--- config.mk ---
export PLATFORM = ihp-sg13g2
export DESIGN_NAME = psp_burst_ctrl_flat
export DESIGN_NICKNAME = d
export VERILOG_FILES = /design/src/rtl/psp_burst_ctrl_if.sv /design/src/rtl/psp_burst_ctrl.sv /design/src/flat_wrapper.sv
export SDC_FILE = /design/constraint.sdc
export NUM_CORES = 1
export LEC_CHECK = 0
export ABC_CLOCK_PERIOD_IN_PS = 3200
export BUFFER_PORTS_ARGS = -buffer_cell sg13g2_buf_2
export CAP_MARGIN = 20
export CORE_AREA = 18 18 124 127
export CTS_BUF_LIST = sg13g2_buf_8 sg13g2_buf_16
export DETAILED_ROUTE_END_ITERATION = 16
export DIE_AREA = 0 0 142 145
export GPL_ROUTABILITY_DRIVEN = 0
export PLACE_DENSITY_LB_ADDON = 0.05
export SYNTH_ARGS = -nofsm -noshare
export SYNTH_HDL_FRONTEND = slang
export SYNTH_SLANG_ARGS = --single-unit
--- constraint.sdc ---
create_clock -name clk -period 3.2 [get_ports clk]
set_input_delay 0.16 -clock clk [delete_from_list [all_inputs] [get_ports clk]]
set_output_delay 0.16 -clock clk [all_outputs]
set_load 0.02 [all_outputs]
--- src/rtl/psp_burst_ctrl_if.sv ---
// Control and byte-stream bundle for psp_burst_ctrl.
// slave  : the burst controller's view (takes control, drives status and bytes).
// master : the register block / sink view (drives control and byte_ready).
// Optional macro PSP_BURST_CTRL_ERRINJ_EN adds the err_inj control line.
//
// Handshake: a byte transfers on a rising clk edge where byte_valid and
// byte_ready are both high. byte_valid, once high, stays high with
// byte_data stable until that transfer happens or the burst is aborted.
// byte_ready may be driven freely and has no effect while byte_valid is low.
interface psp_burst_ctrl_if #(
  parameter int LEN_W = 16
);
  logic             start;
  logic             seed_load;
  logic [7:0]       seed;
  logic [LEN_W-1:0] len;
  logic             abort;
  logic             busy;
  logic             done;
  logic             bit_out;
  logic             bit_valid;
  logic [7:0]       byte_data;
  logic             byte_valid;
  logic             byte_ready;
`ifdef PSP_BURST_CTRL_ERRINJ_EN
  logic             err_inj;

  modport master (
    output start, seed_load, seed, len, abort, byte_ready, err_inj,
    input  busy, done, bit_out, bit_valid, byte_data, byte_valid
  );

  modport slave (
    input  start, seed_load, seed, len, abort, byte_ready, err_inj,
    output busy, done, bit_out, bit_valid, byte_data, byte_valid
  );
`else
  modport master (
    output start, seed_load, seed, len, abort, byte_ready,
    input  busy, done, bit_out, bit_valid, byte_data, byte_valid
  );

  modport slave (
    input  start, seed_load, seed, len, abort, byte_ready,
    output busy, done, bit_out, bit_valid, byte_data, byte_valid
  );
`endif
endinterface

--- src/rtl/psp_burst_ctrl.sv ---
// psp_burst_ctrl: burst sequencer around the 8-bit PSP generator
// (x^8+x^4+x^3+x^2+1, period 255). A burst loads an optional seed, emits
// len*8 sequence bits (one per RUN cycle) and packs them MSB-first into
// bytes that are offered to the sink; backpressure stalls the generator.
// Optional macro PSP_BURST_CTRL_ERRINJ_EN adds bus.err_inj, which flips the
// emitted/packed bit of a RUN cycle without disturbing the generator.
// state_dbg and gen_dbg expose the FSM state and generator register.
module psp_burst_ctrl #(
  parameter logic [7:0] SEED_DEFAULT = 8'hB4,
  parameter int         LEN_W        = 16
) (
  input  logic                 clk,
  input  logic                 rst_n,
  psp_burst_ctrl_if.slave      bus,
  output logic [1:0]           state_dbg,
  output logic [7:0]           gen_dbg
);

  typedef enum logic [1:0] {
    S_IDLE = 2'd0,
    S_RUN  = 2'd1,
    S_HOLD = 2'd2,
    S_DONE = 2'd3
  } state_t;

  state_t           state_q;
  state_t           state_d;

  logic [7:0]       gen_q;
  logic [7:0]       gen_step;
  logic [7:0]       seed_eff;
  logic [LEN_W-1:0] remaining_q;
  logic [2:0]       bit_cnt_q;
  logic [6:0]       shreg_q;
  logic [7:0]       byte_q;

  logic             start_acc;
  logic             run_cyc;
  logic             byte_acc;
  logic             last_bit;
  logic             inj;
  logic             bit_w;

  // Next-state and per-cycle control decode.
  always_comb begin
    state_d   = state_q;
    start_acc = 1'b0;
    run_cyc   = 1'b0;
    byte_acc  = 1'b0;
    unique case (state_q)
      S_IDLE: begin
        if (bus.start && (bus.len != '0)) begin
          start_acc = 1'b1;
          state_d   = S_RUN;
        end
      end
      S_RUN: begin
        // The generator steps on every RUN cycle, the abort cycle included,
        // so a later burst resumes right after the last emitted bit.
        run_cyc = 1'b1;
        if (bus.abort) begin
          state_d = S_IDLE;
        end else if (bit_cnt_q == 3'd7) begin
          state_d = S_HOLD;
        end
      end
      S_HOLD: begin
        // Abort has priority over a simultaneous accept.
        if (bus.abort) begin
          state_d = S_IDLE;
        end else if (bus.byte_ready) begin
          byte_acc = 1'b1;
          state_d  = (remaining_q == LEN_W'(1)) ? S_DONE : S_RUN;
        end
      end
      S_DONE: begin
        state_d = S_IDLE;
      end
      default: begin
        state_d = S_IDLE;
      end
    endcase
  end

  // FSM state register.
  always_ff @(posedge clk or negedge rst_n) begin
    if (!rst_n) begin
      state_q <= S_IDLE;
    end else begin
      state_q <= state_d;
    end
  end

  // One generator step: shift towards s7, feed s7 back into s0, s2, s3, s4.
  assign gen_step = {gen_q[6], gen_q[5], gen_q[4],
                     gen_q[3] ^ gen_q[7],
                     gen_q[2] ^ gen_q[7],
                     gen_q[1] ^ gen_q[7],
                     gen_q[0], gen_q[7]};

  // A zero seed would lock the generator at zero, so it maps to the default.
  assign seed_eff = (bus.seed == 8'h00) ? SEED_DEFAULT : bus.seed;

`ifdef PSP_BURST_CTRL_ERRINJ_EN
  assign inj = bus.err_inj & run_cyc;
`else
  assign inj = 1'b0;
`endif

  assign bit_w    = gen_q[7] ^ inj;
  assign last_bit = run_cyc && (bit_cnt_q == 3'd7);

  // Generator register: seeded on an accepted start, stepped in RUN, else held.
  always_ff @(posedge clk or negedge rst_n) begin
    if (!rst_n) begin
      gen_q <= SEED_DEFAULT;
    end else if (start_acc) begin
      if (bus.seed_load) begin
        gen_q <= seed_eff;
      end
    end else if (run_cyc) begin
      gen_q <= gen_step;
    end
  end

  // Byte and bit bookkeeping for the running burst.
  always_ff @(posedge clk or negedge rst_n) begin
    if (!rst_n) begin
      remaining_q <= '0;
      bit_cnt_q   <= 3'd0;
    end else if (start_acc) begin
      remaining_q <= bus.len;
      bit_cnt_q   <= 3'd0;
    end else if (byte_acc) begin
      remaining_q <= remaining_q - LEN_W'(1);
      bit_cnt_q   <= 3'd0;
    end else if (run_cyc) begin
      bit_cnt_q   <= bit_cnt_q + 3'd1;
    end
  end

  // MSB-first packing; the finished byte is captured on the 8th bit and
  // then held until the next byte completes.
  always_ff @(posedge clk or negedge rst_n) begin
    if (!rst_n) begin
      shreg_q <= 7'd0;
      byte_q  <= 8'h00;
    end else if (start_acc) begin
      shreg_q <= 7'd0;
    end else if (run_cyc) begin
      shreg_q <= {shreg_q[5:0], bit_w};
      if (last_bit) begin
        byte_q <= {shreg_q, bit_w};
      end
    end
  end

  assign bus.busy       = (state_q != S_IDLE);
  assign bus.done       = (state_q == S_DONE);
  assign bus.bit_valid  = (state_q == S_RUN);
  assign bus.byte_valid = (state_q == S_HOLD);
  assign bus.bit_out    = bit_w;
  assign bus.byte_data  = byte_q;

  assign state_dbg = state_q;
  assign gen_dbg   = gen_q;

endmodule

--- src/flat_wrapper.sv ---
// flat-port wrapper written by rule: the top's interface ports become plain ports
module psp_burst_ctrl_flat 
#(
  parameter logic [7:0] SEED_DEFAULT = 8'hB4,
  parameter int         LEN_W        = 16
)
  (clk, rst_n, state_dbg, gen_dbg, bus_start, bus_seed_load, bus_seed, bus_len, bus_abort, bus_byte_ready, bus_busy, bus_done, bus_bit_out, bus_bit_valid, bus_byte_data, bus_byte_valid);
  psp_burst_ctrl_if #(.LEN_W(LEN_W)) bus_i ();
  input  logic clk;
  input  logic rst_n;
  output logic [1:0] state_dbg;
  output logic [7:0] gen_dbg;
  input wire logic [$bits(bus_i.start)-1:0] bus_start;
  input wire logic [$bits(bus_i.seed_load)-1:0] bus_seed_load;
  input wire logic [$bits(bus_i.seed)-1:0] bus_seed;
  input wire logic [$bits(bus_i.len)-1:0] bus_len;
  input wire logic [$bits(bus_i.abort)-1:0] bus_abort;
  input wire logic [$bits(bus_i.byte_ready)-1:0] bus_byte_ready;
  output wire logic [$bits(bus_i.busy)-1:0] bus_busy;
  output wire logic [$bits(bus_i.done)-1:0] bus_done;
  output wire logic [$bits(bus_i.bit_out)-1:0] bus_bit_out;
  output wire logic [$bits(bus_i.bit_valid)-1:0] bus_bit_valid;
  output wire logic [$bits(bus_i.byte_data)-1:0] bus_byte_data;
  output wire logic [$bits(bus_i.byte_valid)-1:0] bus_byte_valid;
  assign bus_i.start = bus_start;
  assign bus_i.seed_load = bus_seed_load;
  assign bus_i.seed = bus_seed;
  assign bus_i.len = bus_len;
  assign bus_i.abort = bus_abort;
  assign bus_i.byte_ready = bus_byte_ready;
  assign bus_busy = bus_i.busy;
  assign bus_done = bus_i.done;
  assign bus_bit_out = bus_i.bit_out;
  assign bus_bit_valid = bus_i.bit_valid;
  assign bus_byte_data = bus_i.byte_data;
  assign bus_byte_valid = bus_i.byte_valid;
  psp_burst_ctrl #(.SEED_DEFAULT(SEED_DEFAULT), .LEN_W(LEN_W)) u_core (.clk(clk), .rst_n(rst_n), .bus(bus_i), .state_dbg(state_dbg), .gen_dbg(gen_dbg));
endmodule
==> run summary, run 1 <==
Max-fanout violation count = 0
Post-synthesis cell type count = 31
TritonRoute pass-1 iters = 4
Fillers = 699
Tapcells = 0
TritonCTS clock tree = done
Post-CTS Setup Bufs = 0
Final worst clock skew = 0.00149 ns
Area contributors post-synth = dfrbpq_1 (52%), o21ai_1 (5.3%), nor2_1 (3.9%), a221oi_1 (3.5%), mux2_1 (3.5%)
Ys Warns = 1
Worst-Skew Late Latency = 0.17 ns
Critical path class = reg -> reg
CP arrival = 1.42 ns
CP required = 3.25 ns
Syn Area/Cell = 16.9 um^2
1st-iter DRT viols = 126
Initial antenna violation count = 0
Max-slew violations = 0
Placed instance area = 0.00464 mm^2
Rows = 28
Overall power = 2.09 mW
Number of global-route vias before repair = 2092
P_leak = 417 nW
Max IR drop VDD = 4.84 mV
Clk buf depth = 2
ANT cells = 0
#FFs+latches synth = 44
Placed Cells = 304
Clock sinks = 44
Post-route ant nets = 0
Htree depth = 3
CP max-delay cell = dfrbpq_1
Top Ports = 53
Cell chain of the critical path = nor2b_1 -> nand2_2 -> buf_1 -> nor4_2 -> nor2b_1 -> o21ai_1
Post-synth top flop = dfrbpq_1
Die Y = 145 um
Core Footprint = 0.0112 mm^2
Max-cap violations = 0
Dpl hpwl = 6.76 mm
Layout Area Growth over Synthesis = 17.6%
Cts repair resizes = 0
Global-route wire length before repair = 13.3 mm
Type of origin of the critical path = flip-flop
Post-Synthesis Cells = 245
Count leader, synth = dfrbpq_1
TNS Setup = 0 ns
Via/cell ratio = 6.11
Reg area = 0.00216 mm^2
Post-CTS Hold Buffers = 0
Ratio of cells with drive above 1 in the final layout = 22.7%
Nets = 345
Final wirelength = 8.52 mm
R2r setup slk = 1.83 ns
Worst-path clk slew = 0.03 ns
PD cells = 428 mW/mm^2
Metal2 WL = 4.72 mm
Avg WL per Cell = 26.9 um
Status = finished clean
GR Util All Layers = 5.84%
Crit share post-route = 42.7%
Number of CTS-inserted buffers = 9
Routed wl Metal3 = 3.67 mm
Slew headroom = 81.7%
RR Endpoint = u_core.remaining_q[11]$_DFFE_PN0P_
DRC violations left = 0
Unrepaired setup endpoints after global routing = no
End of the critical path = u_core.remaining_q[11]$_DFFE_PN0P_
Multi-input logic area = 0.00177 mm^2
Leading area contributor after synthesis = dfrbpq_1
Worst Setup End Kind = flip-flop
Critical path origin = u_core.state_dbg[1]$_DFFE_PN0P_
Hold WC Path Type = in -> reg
Metal4 routed WL = 120 um
Fin cells = 317
Max Clock Freq = 0.732 GHz
CP max FO = 7
Post-layout minimum cycle time = 1.37 ns
Reg2reg path depth = 6
Die area = 0.0206 mm^2
Final setup violation count = 0
Reg-to-Reg Start = u_core.state_dbg[1]$_DFFE_PN0P_
Netlist Area Pre-Place = 0.00415 mm^2
Post-synthesis sequential area ratio = 52.0%
Syn nets = 275
Top cells by count, synth = dfrbpq_1 (44), inv_1 (24), o21ai_1 (24)
Grt total ovfl = 0
Horiz. Die Dim = 142 um
Final hold violation count = 0
Post-route cell area = 0.00488 mm^2
Synth top area share = 52.0%
PortBufs = 52
Largest net degree at the start of global routing = 9
Crit path largest cell delay = 0.26 ns
CP dominant cell by count = nor2b_1
Via count = 1937
Starting Density = 37.1%
Worst slew pin tran = 0.458 ns
CTS root buf = buf_8
-- registers in the layout (all words and copies together), names as in the netlist --
register,cells
u_core.gen_dbg,8
u_core.remaining_q,16
u_core.bus.byte_data,8
u_core.state_dbg,2
u_core.shreg_q,7
u_core.bit_cnt_q,3
-- logic make-up after synthesis --
kind of cell | Yosys count | synth area share, %
simple gates | 99 | 23.1
flops | 44 | 52.0
xor+xnor | 6 | 2.10
buf+inv | 33 | 5.34
compound gates | 55 | 14.0
mux | 8 | 3.50
-- worst min path at each step --
stage | slack (ns) | to | cells after the start | from
2_1_floorplan | 0.22 | u_core.state_dbg[1]$_DFFE_PN0P_ | 1 | bus_abort
3_3_place_gp | 0.28 | u_core.gen_dbg[6]$_DFFE_PN0P_ | 1 | u_core.gen_dbg[5]$_DFFE_PN1P_
3_5_place_dp | 0.28 | u_core.shreg_q[6]$_DFFE_PN0P_ | 2 | u_core.shreg_q[6]$_DFFE_PN0P_
4_1_cts | 0.12 | u_core.state_dbg[1]$_DFFE_PN0P_ | 2 | bus_abort
5_1_grt | 0.13 | u_core.state_dbg[1]$_DFFE_PN0P_ | 2 | bus_abort
6_report | 0.13 | u_core.state_dbg[1]$_DFFE_PN0P_ | 2 | bus_abort
-- critical path: cells and delay by family, from the launching register on --
| family | cells | cell delay, ns |
|---|---|---|
| and+or+nand+nor | 4 | 0.74 |
| DFF | 1 | 0.26 |
| buffers and inverters | 1 | 0.17 |
| AOI/OAI and AO/OA | 1 | 0.07 |
-- report_power, final --
part | internal [mW] | switching, mW | total, mW
clock | 0.210 | 0.143 | 0.353
sequential | 1.05 | 0.120 | 1.17
combinational | 0.231 | 0.331 | 0.563
-- per-stage QoR --
| stage | hold WS (ns) | util (%) | worst slack, ns |
|---|---|---|---|
| 2_1_floorplan | 0.216 | - | 1.95 |
| 3_3_place_gp | 0.278 | 41.5 | 1.79 |
| 3_5_place_dp | 0.284 | 41.5 | 1.76 |
| 4_1_cts | 0.124 | 43.6 | 1.81 |
| 5_1_grt | 0.135 | 43.6 | 1.64 |
| 6_report | 0.133 | 43.6 | 1.83 |
-- final cells by class --
type	instances	area share [%]
clock buffer	9	4.35
clock inverter	4	0.446
inverter	24	2.68
multi-input combinational	168	36.3
sequential	44	44.2
timing repair buffer	68	12.1
-- per-layer routing --
metal | part of all wire (%) | GRT usage, %
Metal2 | 55 | 14.7
Metal3 | 43 | 9.16
Metal4 | 1.4 | 0.0659
Metal5 | 0.070 | 0
-- layout by cell type, fill, tap and decap left out, types with 7 or more instances in the layout --
| cell | count |
|---|---|
| nand3_1 | 12 |
| buf_2 | 52 |
| dfrbpq_1 | 44 |
| nor2_1 | 22 |
| buf_1 | 16 |
| a221oi_1 | 10 |
| a21oi_1 | 11 |
| inv_1 | 28 |
| buf_8 | 9 |
| mux2_1 | 8 |
| o21ai_1 | 24 |
| nand2_1 | 16 |
| a22oi_1 | 7 |
No activity file was read; power rests on OpenSTA's default activity.
==> run 2, diff against run 1 <==
- ABC_CLOCK_PERIOD_IN_PS: 3200 -> 1100
- clock period: 3.2 -> 1.1 ns (I/O delays scaled with it)
==> run summary, run 2 (synthesis results as in run 1) <==
Starting Density = 37.1%
Final worst clock skew = 0.00432 ns
CP max-delay cell = dfrbpq_2
Metal4 GRT Util = 0%
Via/cell ratio = 5.79
TritonCTS clock tree = done
Final wirelength = 8.86 mm
CP arrival = 1.13 ns
PD cells = 1200 mW/mm^2
Grt total ovfl = 0
Dpl hpwl = 7.02 mm
Avg WL per Cell = 24.5 um
Clock sinks = 44
Slew headroom = 90.5%
Horiz. Die Dim = 142 um
Max Clock Freq = 0.927 GHz
1st-iter DRT viols = 103
Top Ports = 53
Largest net degree at the start of global routing = 9
Fin cells = 362
Htree depth = 3
Final setup violation count = 0
GRT Metal2 Usage = 15.5%
Nets = 387
Unrepaired setup endpoints after global routing = yes
Post-route ant nets = 0
P_leak = 388 nW
Cell chain of the critical path = nor4_2 -> buf_2 -> buf_2 -> nand4_1 -> o21ai_1 -> a22oi_1 -> nor2_1
Fillers = 689
Status = finished clean
Core Footprint = 0.0112 mm^2
Largest register FFs = 16
Rows = 28
CP required = 1.15 ns
Die Y = 145 um
TritonRoute pass-1 iters = 5
Most frequent cells in the layout = buf_2 (65), dfrbpq_1 (40), buf_1 (38)
PortBufs = 52
Initial antenna violation count = 0
Post-CTS Hold Buffers = 0
Crit share post-route = 98.0%
Worst Setup End Kind = flip-flop
Crit path largest cell delay = 0.19 ns
Die area = 0.0206 mm^2
Final hold violation count = 0
Largest register by flop count = u_core.remaining_q
Most used routing layer = Metal2
CP max FO = 4
Worst slew pin tran = 0.237 ns
CTS root buf = buf_8
Tapcells = 0
GR Util All Layers = 6.03%
Hold WC Path Type = in -> reg
Post-layout minimum cycle time = 1.08 ns
Max IR drop VDD = 9.89 mV
Via count = 2096
Critical path class = reg -> reg
Post-route cell area = 0.00536 mm^2
Number of CTS-inserted buffers = 9
Worst-path clk slew = 0.03 ns
Max-cap violations = 0
Max-fanout violation count = 0
ANT cells = 0
Number of global-route vias before repair = 2268
Max-slew violations = 0
Clk buf depth = 2
CP dominant cell by count = buf_2
Placed instance area = 0.00500 mm^2
Placed Cells = 341
Ratio of cells with drive above 1 in the final layout = 29.3%
TNS Setup = 0 ns
Worst-Skew Late Latency = 0.17 ns
Layout Area Growth over Synthesis = 29.2%
Commonest non-fill, non-tap cell in the layout = buf_2
Metal3 Usage GRT = 9.28%
Type of origin of the critical path = flip-flop
Global-route wire length before repair = 14.1 mm
DRC violations left = 0
## run 2: report_power, final
group          internal (mW)  switching, mW
clock                  0.621          0.436
sequential              3.07          0.278
combinational          0.926           1.12
## run 2: stage by stage
step                hold slack, ns  setup slack, ns  power (mW)  util, %
floorplan                    0.111           0.0205        4.47        -
global placement             0.207           -0.106        5.33     44.7
detailed placement           0.208          -0.0887        5.34     44.7
CTS                         0.0200          0.00400        6.43     47.0
global route                0.0209          -0.0444        6.86     47.9
finish                      0.0277           0.0218        6.45     47.9
## run 2: final timing paths
check,from,end,slack [ns],cells past startpoint
setup reg to reg,u_core.remaining_q[7]$_DFFE_PN0P_,u_core.state_dbg[1]$_DFFE_PN0P_,0.02,7
hold reg to reg,u_core.gen_dbg[5]$_DFFE_PN1P_,u_core.gen_dbg[6]$_DFFE_PN0P_,0.28,1
setup / recovery,u_core.remaining_q[7]$_DFFE_PN0P_,u_core.state_dbg[1]$_DFFE_PN0P_,0.02,7
hold / removal,bus_abort,u_core.state_dbg[1]$_DFFE_PN0P_,0.03,2
max in group asynchronous,rst_n,u_core.gen_dbg[2]$_DFFE_PN1P_,0.62,3
min in group asynchronous,rst_n,u_core.remaining_q[5]$_DFFE_PN0P_,0.13,1
## run 2: area by class of cell
cell class / instances / area (um^2) / share of cell area (%)
Multi-Input combinational cell: 168 / 1820 / 34.0
Timing Repair Buffer: 110 / 994 / 18.6
Sequential cell: 44 / 2160 / 40.4
Clock inverter: 7 / 38.1 / 0.711
Inverter: 24 / 131 / 2.44
Clock buffer: 9 / 212 / 3.96
## run 2: critical path, delay by kind of cell, from the launching register on
family | cells | cell delay (ns)
AOI/OAI and AO/OA | 2 | 0.23
buffers and inverters | 2 | 0.20
DFF | 1 | 0.19
and+or+nand+nor | 3 | 0.34
## run 2: timing repair
item	in CTS	in global routing
resized for setup	1	17
endpoints found under the hold margin	0	0
endpoints found under the setup margin	1	30
setup buffers	0	5
pin swaps	0	6
## run 2: metal layers
metal	routed length (um)	part of all wire [%]
Metal4	155	1.7
Metal2	5020	57
Metal3	3680	42
Metal5	8	0.090
==> run 3, diff against run 2 <==
- ABC_CLOCK_PERIOD_IN_PS: 1100 -> 990
- clock period: 1.1 -> 0.99 ns (I/O delays scaled with it)
==> run summary, run 3 (synthesis results as in run 1) <==
Status = complete, but fails checks
Failing checks = setup timing
Placed instance area = 0.00528 mm^2
Dpl hpwl = 7.15 mm
Number of CTS-inserted buffers = 9
Via count = 2227
Top layer in use = Metal4
Core Footprint = 0.0112 mm^2
Clk buf depth = 2
Final setup violation count = 15
Worst slew pin tran = 0.231 ns
Worst-Skew Late Latency = 0.18 ns
Nets = 432
Post-layout minimum cycle time = 1.10 ns
Final worst clock skew = 0.00666 ns
Seq pwr share = 49.7%
Rows = 28
Type of origin of the critical path = flip-flop
Reg2reg path depth = 7
Commonest non-fill, non-tap cell in the layout = buf_1
CP max-delay cell = dfrbpq_2
Largest net degree at the start of global routing = 9
Tapcells = 0
PortBufs = 52
Global-route wire length before repair = 14.0 mm
Logic pwr share = 34.7%
CP arrival = 1.15 ns
TritonRoute pass-1 iters = 4
WHS Path Cells = 2
Max Clock Freq = 0.911 GHz
Critical path class = reg -> reg
R2r setup slk = -0.11 ns
Clock sinks = 44
Max-slew violations = 0
GR Util All Layers = 6.14%
Overall power = 7.45 mW
Top Ports = 53
CP max FO = 4
Avg WL per Cell = 22.6 um
Number of global-route vias before repair = 2218
CP bufs+invs = 2
Worst Setup End Kind = flip-flop
Htree depth = 3
Max-fanout violation count = 0
Unrepaired setup endpoints after global routing = yes
Reg area = 0.00216 mm^2
RR Endpoint = u_core.remaining_q[11]$_DFFE_PN0P_
P_leak = 365 nW
Placed Cells = 373
Die area = 0.0206 mm^2
Grt total ovfl = 0
Int Pwr = 5.36 mW
Horiz. Die Dim = 142 um
Routed wl Metal3 = 3.75 mm
Via/cell ratio = 5.49
Fin cells = 406
CP dominant cell by count = nor4_2
Die Y = 145 um
PD cells = 1280 mW/mm^2
CP required = 1.05 ns
CP top delay family = simple AND/OR/NAND/NOR gates
Post-route ant nets = 0
Reg-to-Reg Start = u_core.remaining_q[6]$_DFFE_PN0P_
PnR worst setup slack = -0.108 ns
Crit path largest cell delay = 0.18 ns
TritonCTS clock tree = done
Max-cap violations = 0
Layout Area Growth over Synthesis = 40.1%
Hold WC Path Type = in -> reg
Hold Crit Start = bus_abort
Most frequent cells in the layout = buf_1 (75), buf_2 (67), dfrbpq_1 (39)
Final wirelength = 9.16 mm
Metal2 WL = 5.24 mm
Largest register by flop count = u_core.remaining_q
Post-route cell area = 0.00581 mm^2
1st-iter DRT viols = 121
Crit share post-route = 111%
Multi-input logic area = 0.00184 mm^2
Initial antenna violation count = 0
Hold path endpoint = u_core.state_dbg[1]$_DFFE_PN0P_
Fillers = 686
CTS root buf = buf_8
Net Sw Frac = 28.0%
Starting Density = 37.1%
Worst-path clk slew = 0.03 ns
Slew headroom = 90.8%
Psw = 2.09 mW
ANT cells = 0
Clock power frac = 15.6%
Largest register FFs = 16
DRC violations left = 0
Final hold violation count = 0
Max IR drop VDD = 16.7 mV
Cell chain of the critical path = nor4_2 -> buf_2 -> buf_1 -> nand2_2 -> nor4_2 -> nor2b_2 -> o21ai_1
Ratio of cells with drive above 1 in the final layout = 30.3%
Metal4 routed WL = 170 um
## run 3: cell type report
cell class	instances	share of cell area [%]
Sequential cell	44	37.3
Clock buffer	9	3.66
Multi-Input combinational cell	168	31.7
Inverter	24	2.28
Timing Repair Buffer	155	24.5
Clock inverter	6	0.562
## run 3: what timing repair did
item,in CTS,in global routing
pin swaps,5,22
hold buffers,0,0
setup buffers,4,15
resized for setup,10,19
endpoints found under the setup margin,14,37
## run 3: routing by layer
metal,track usage (%),vias up
Metal4,0,0
Metal1,-,1214
Metal5,0,-
Metal3,9.32,48
Metal2,15.9,965
## run 3: power by group through the flow
stage	clock, mW	combinational [mW]	sequential [mW]
after floorplan	0	1.17	3.82
after global placement	0	2.33	3.71
after detailed placement	0	2.34	3.71
after CTS	1.19	2.38	3.70
after global routing	1.28	2.86	3.77
final	1.16	2.59	3.70
## run 3: how the worst max path moves through the flow
stage | to | slack [ns] | start | depth (start not counted)
2_1_floorplan | u_core.remaining_q[11]$_DFFE_PN0P_ | -0.06 | u_core.remaining_q[1]$_DFFE_PN0P_ | 5
3_3_place_gp | u_core.remaining_q[13]$_DFFE_PN0P_ | -0.12 | bus_len[10] | 8
3_5_place_dp | u_core.remaining_q[14]$_DFFE_PN0P_ | -0.17 | bus_len[10] | 7
4_1_cts | u_core.state_dbg[1]$_DFFE_PN0P_ | -0.10 | u_core.remaining_q[7]$_DFFE_PN0P_ | 7
5_1_grt | u_core.state_dbg[1]$_DFFE_PN0P_ | -0.22 | u_core.remaining_q[6]$_DFFE_PN0P_ | 7
6_report | u_core.remaining_q[11]$_DFFE_PN0P_ | -0.11 | u_core.remaining_q[6]$_DFFE_PN0P_ | 7
## run 3: through the flow
step	setup slack [ns]	hold WS [ns]	utilization [%]	TNS, ns
after floorplan	-0.0567	0.105	-	-0.259
after global placement	-0.122	0.203	47.3	-2.82
after detailed placement	-0.167	0.203	47.3	-3.34
after CTS	-0.100	0.0132	50.1	-0.334
after global routing	-0.220	0.00595	52.0	-2.52
final	-0.108	0.0150	52.0	-0.850
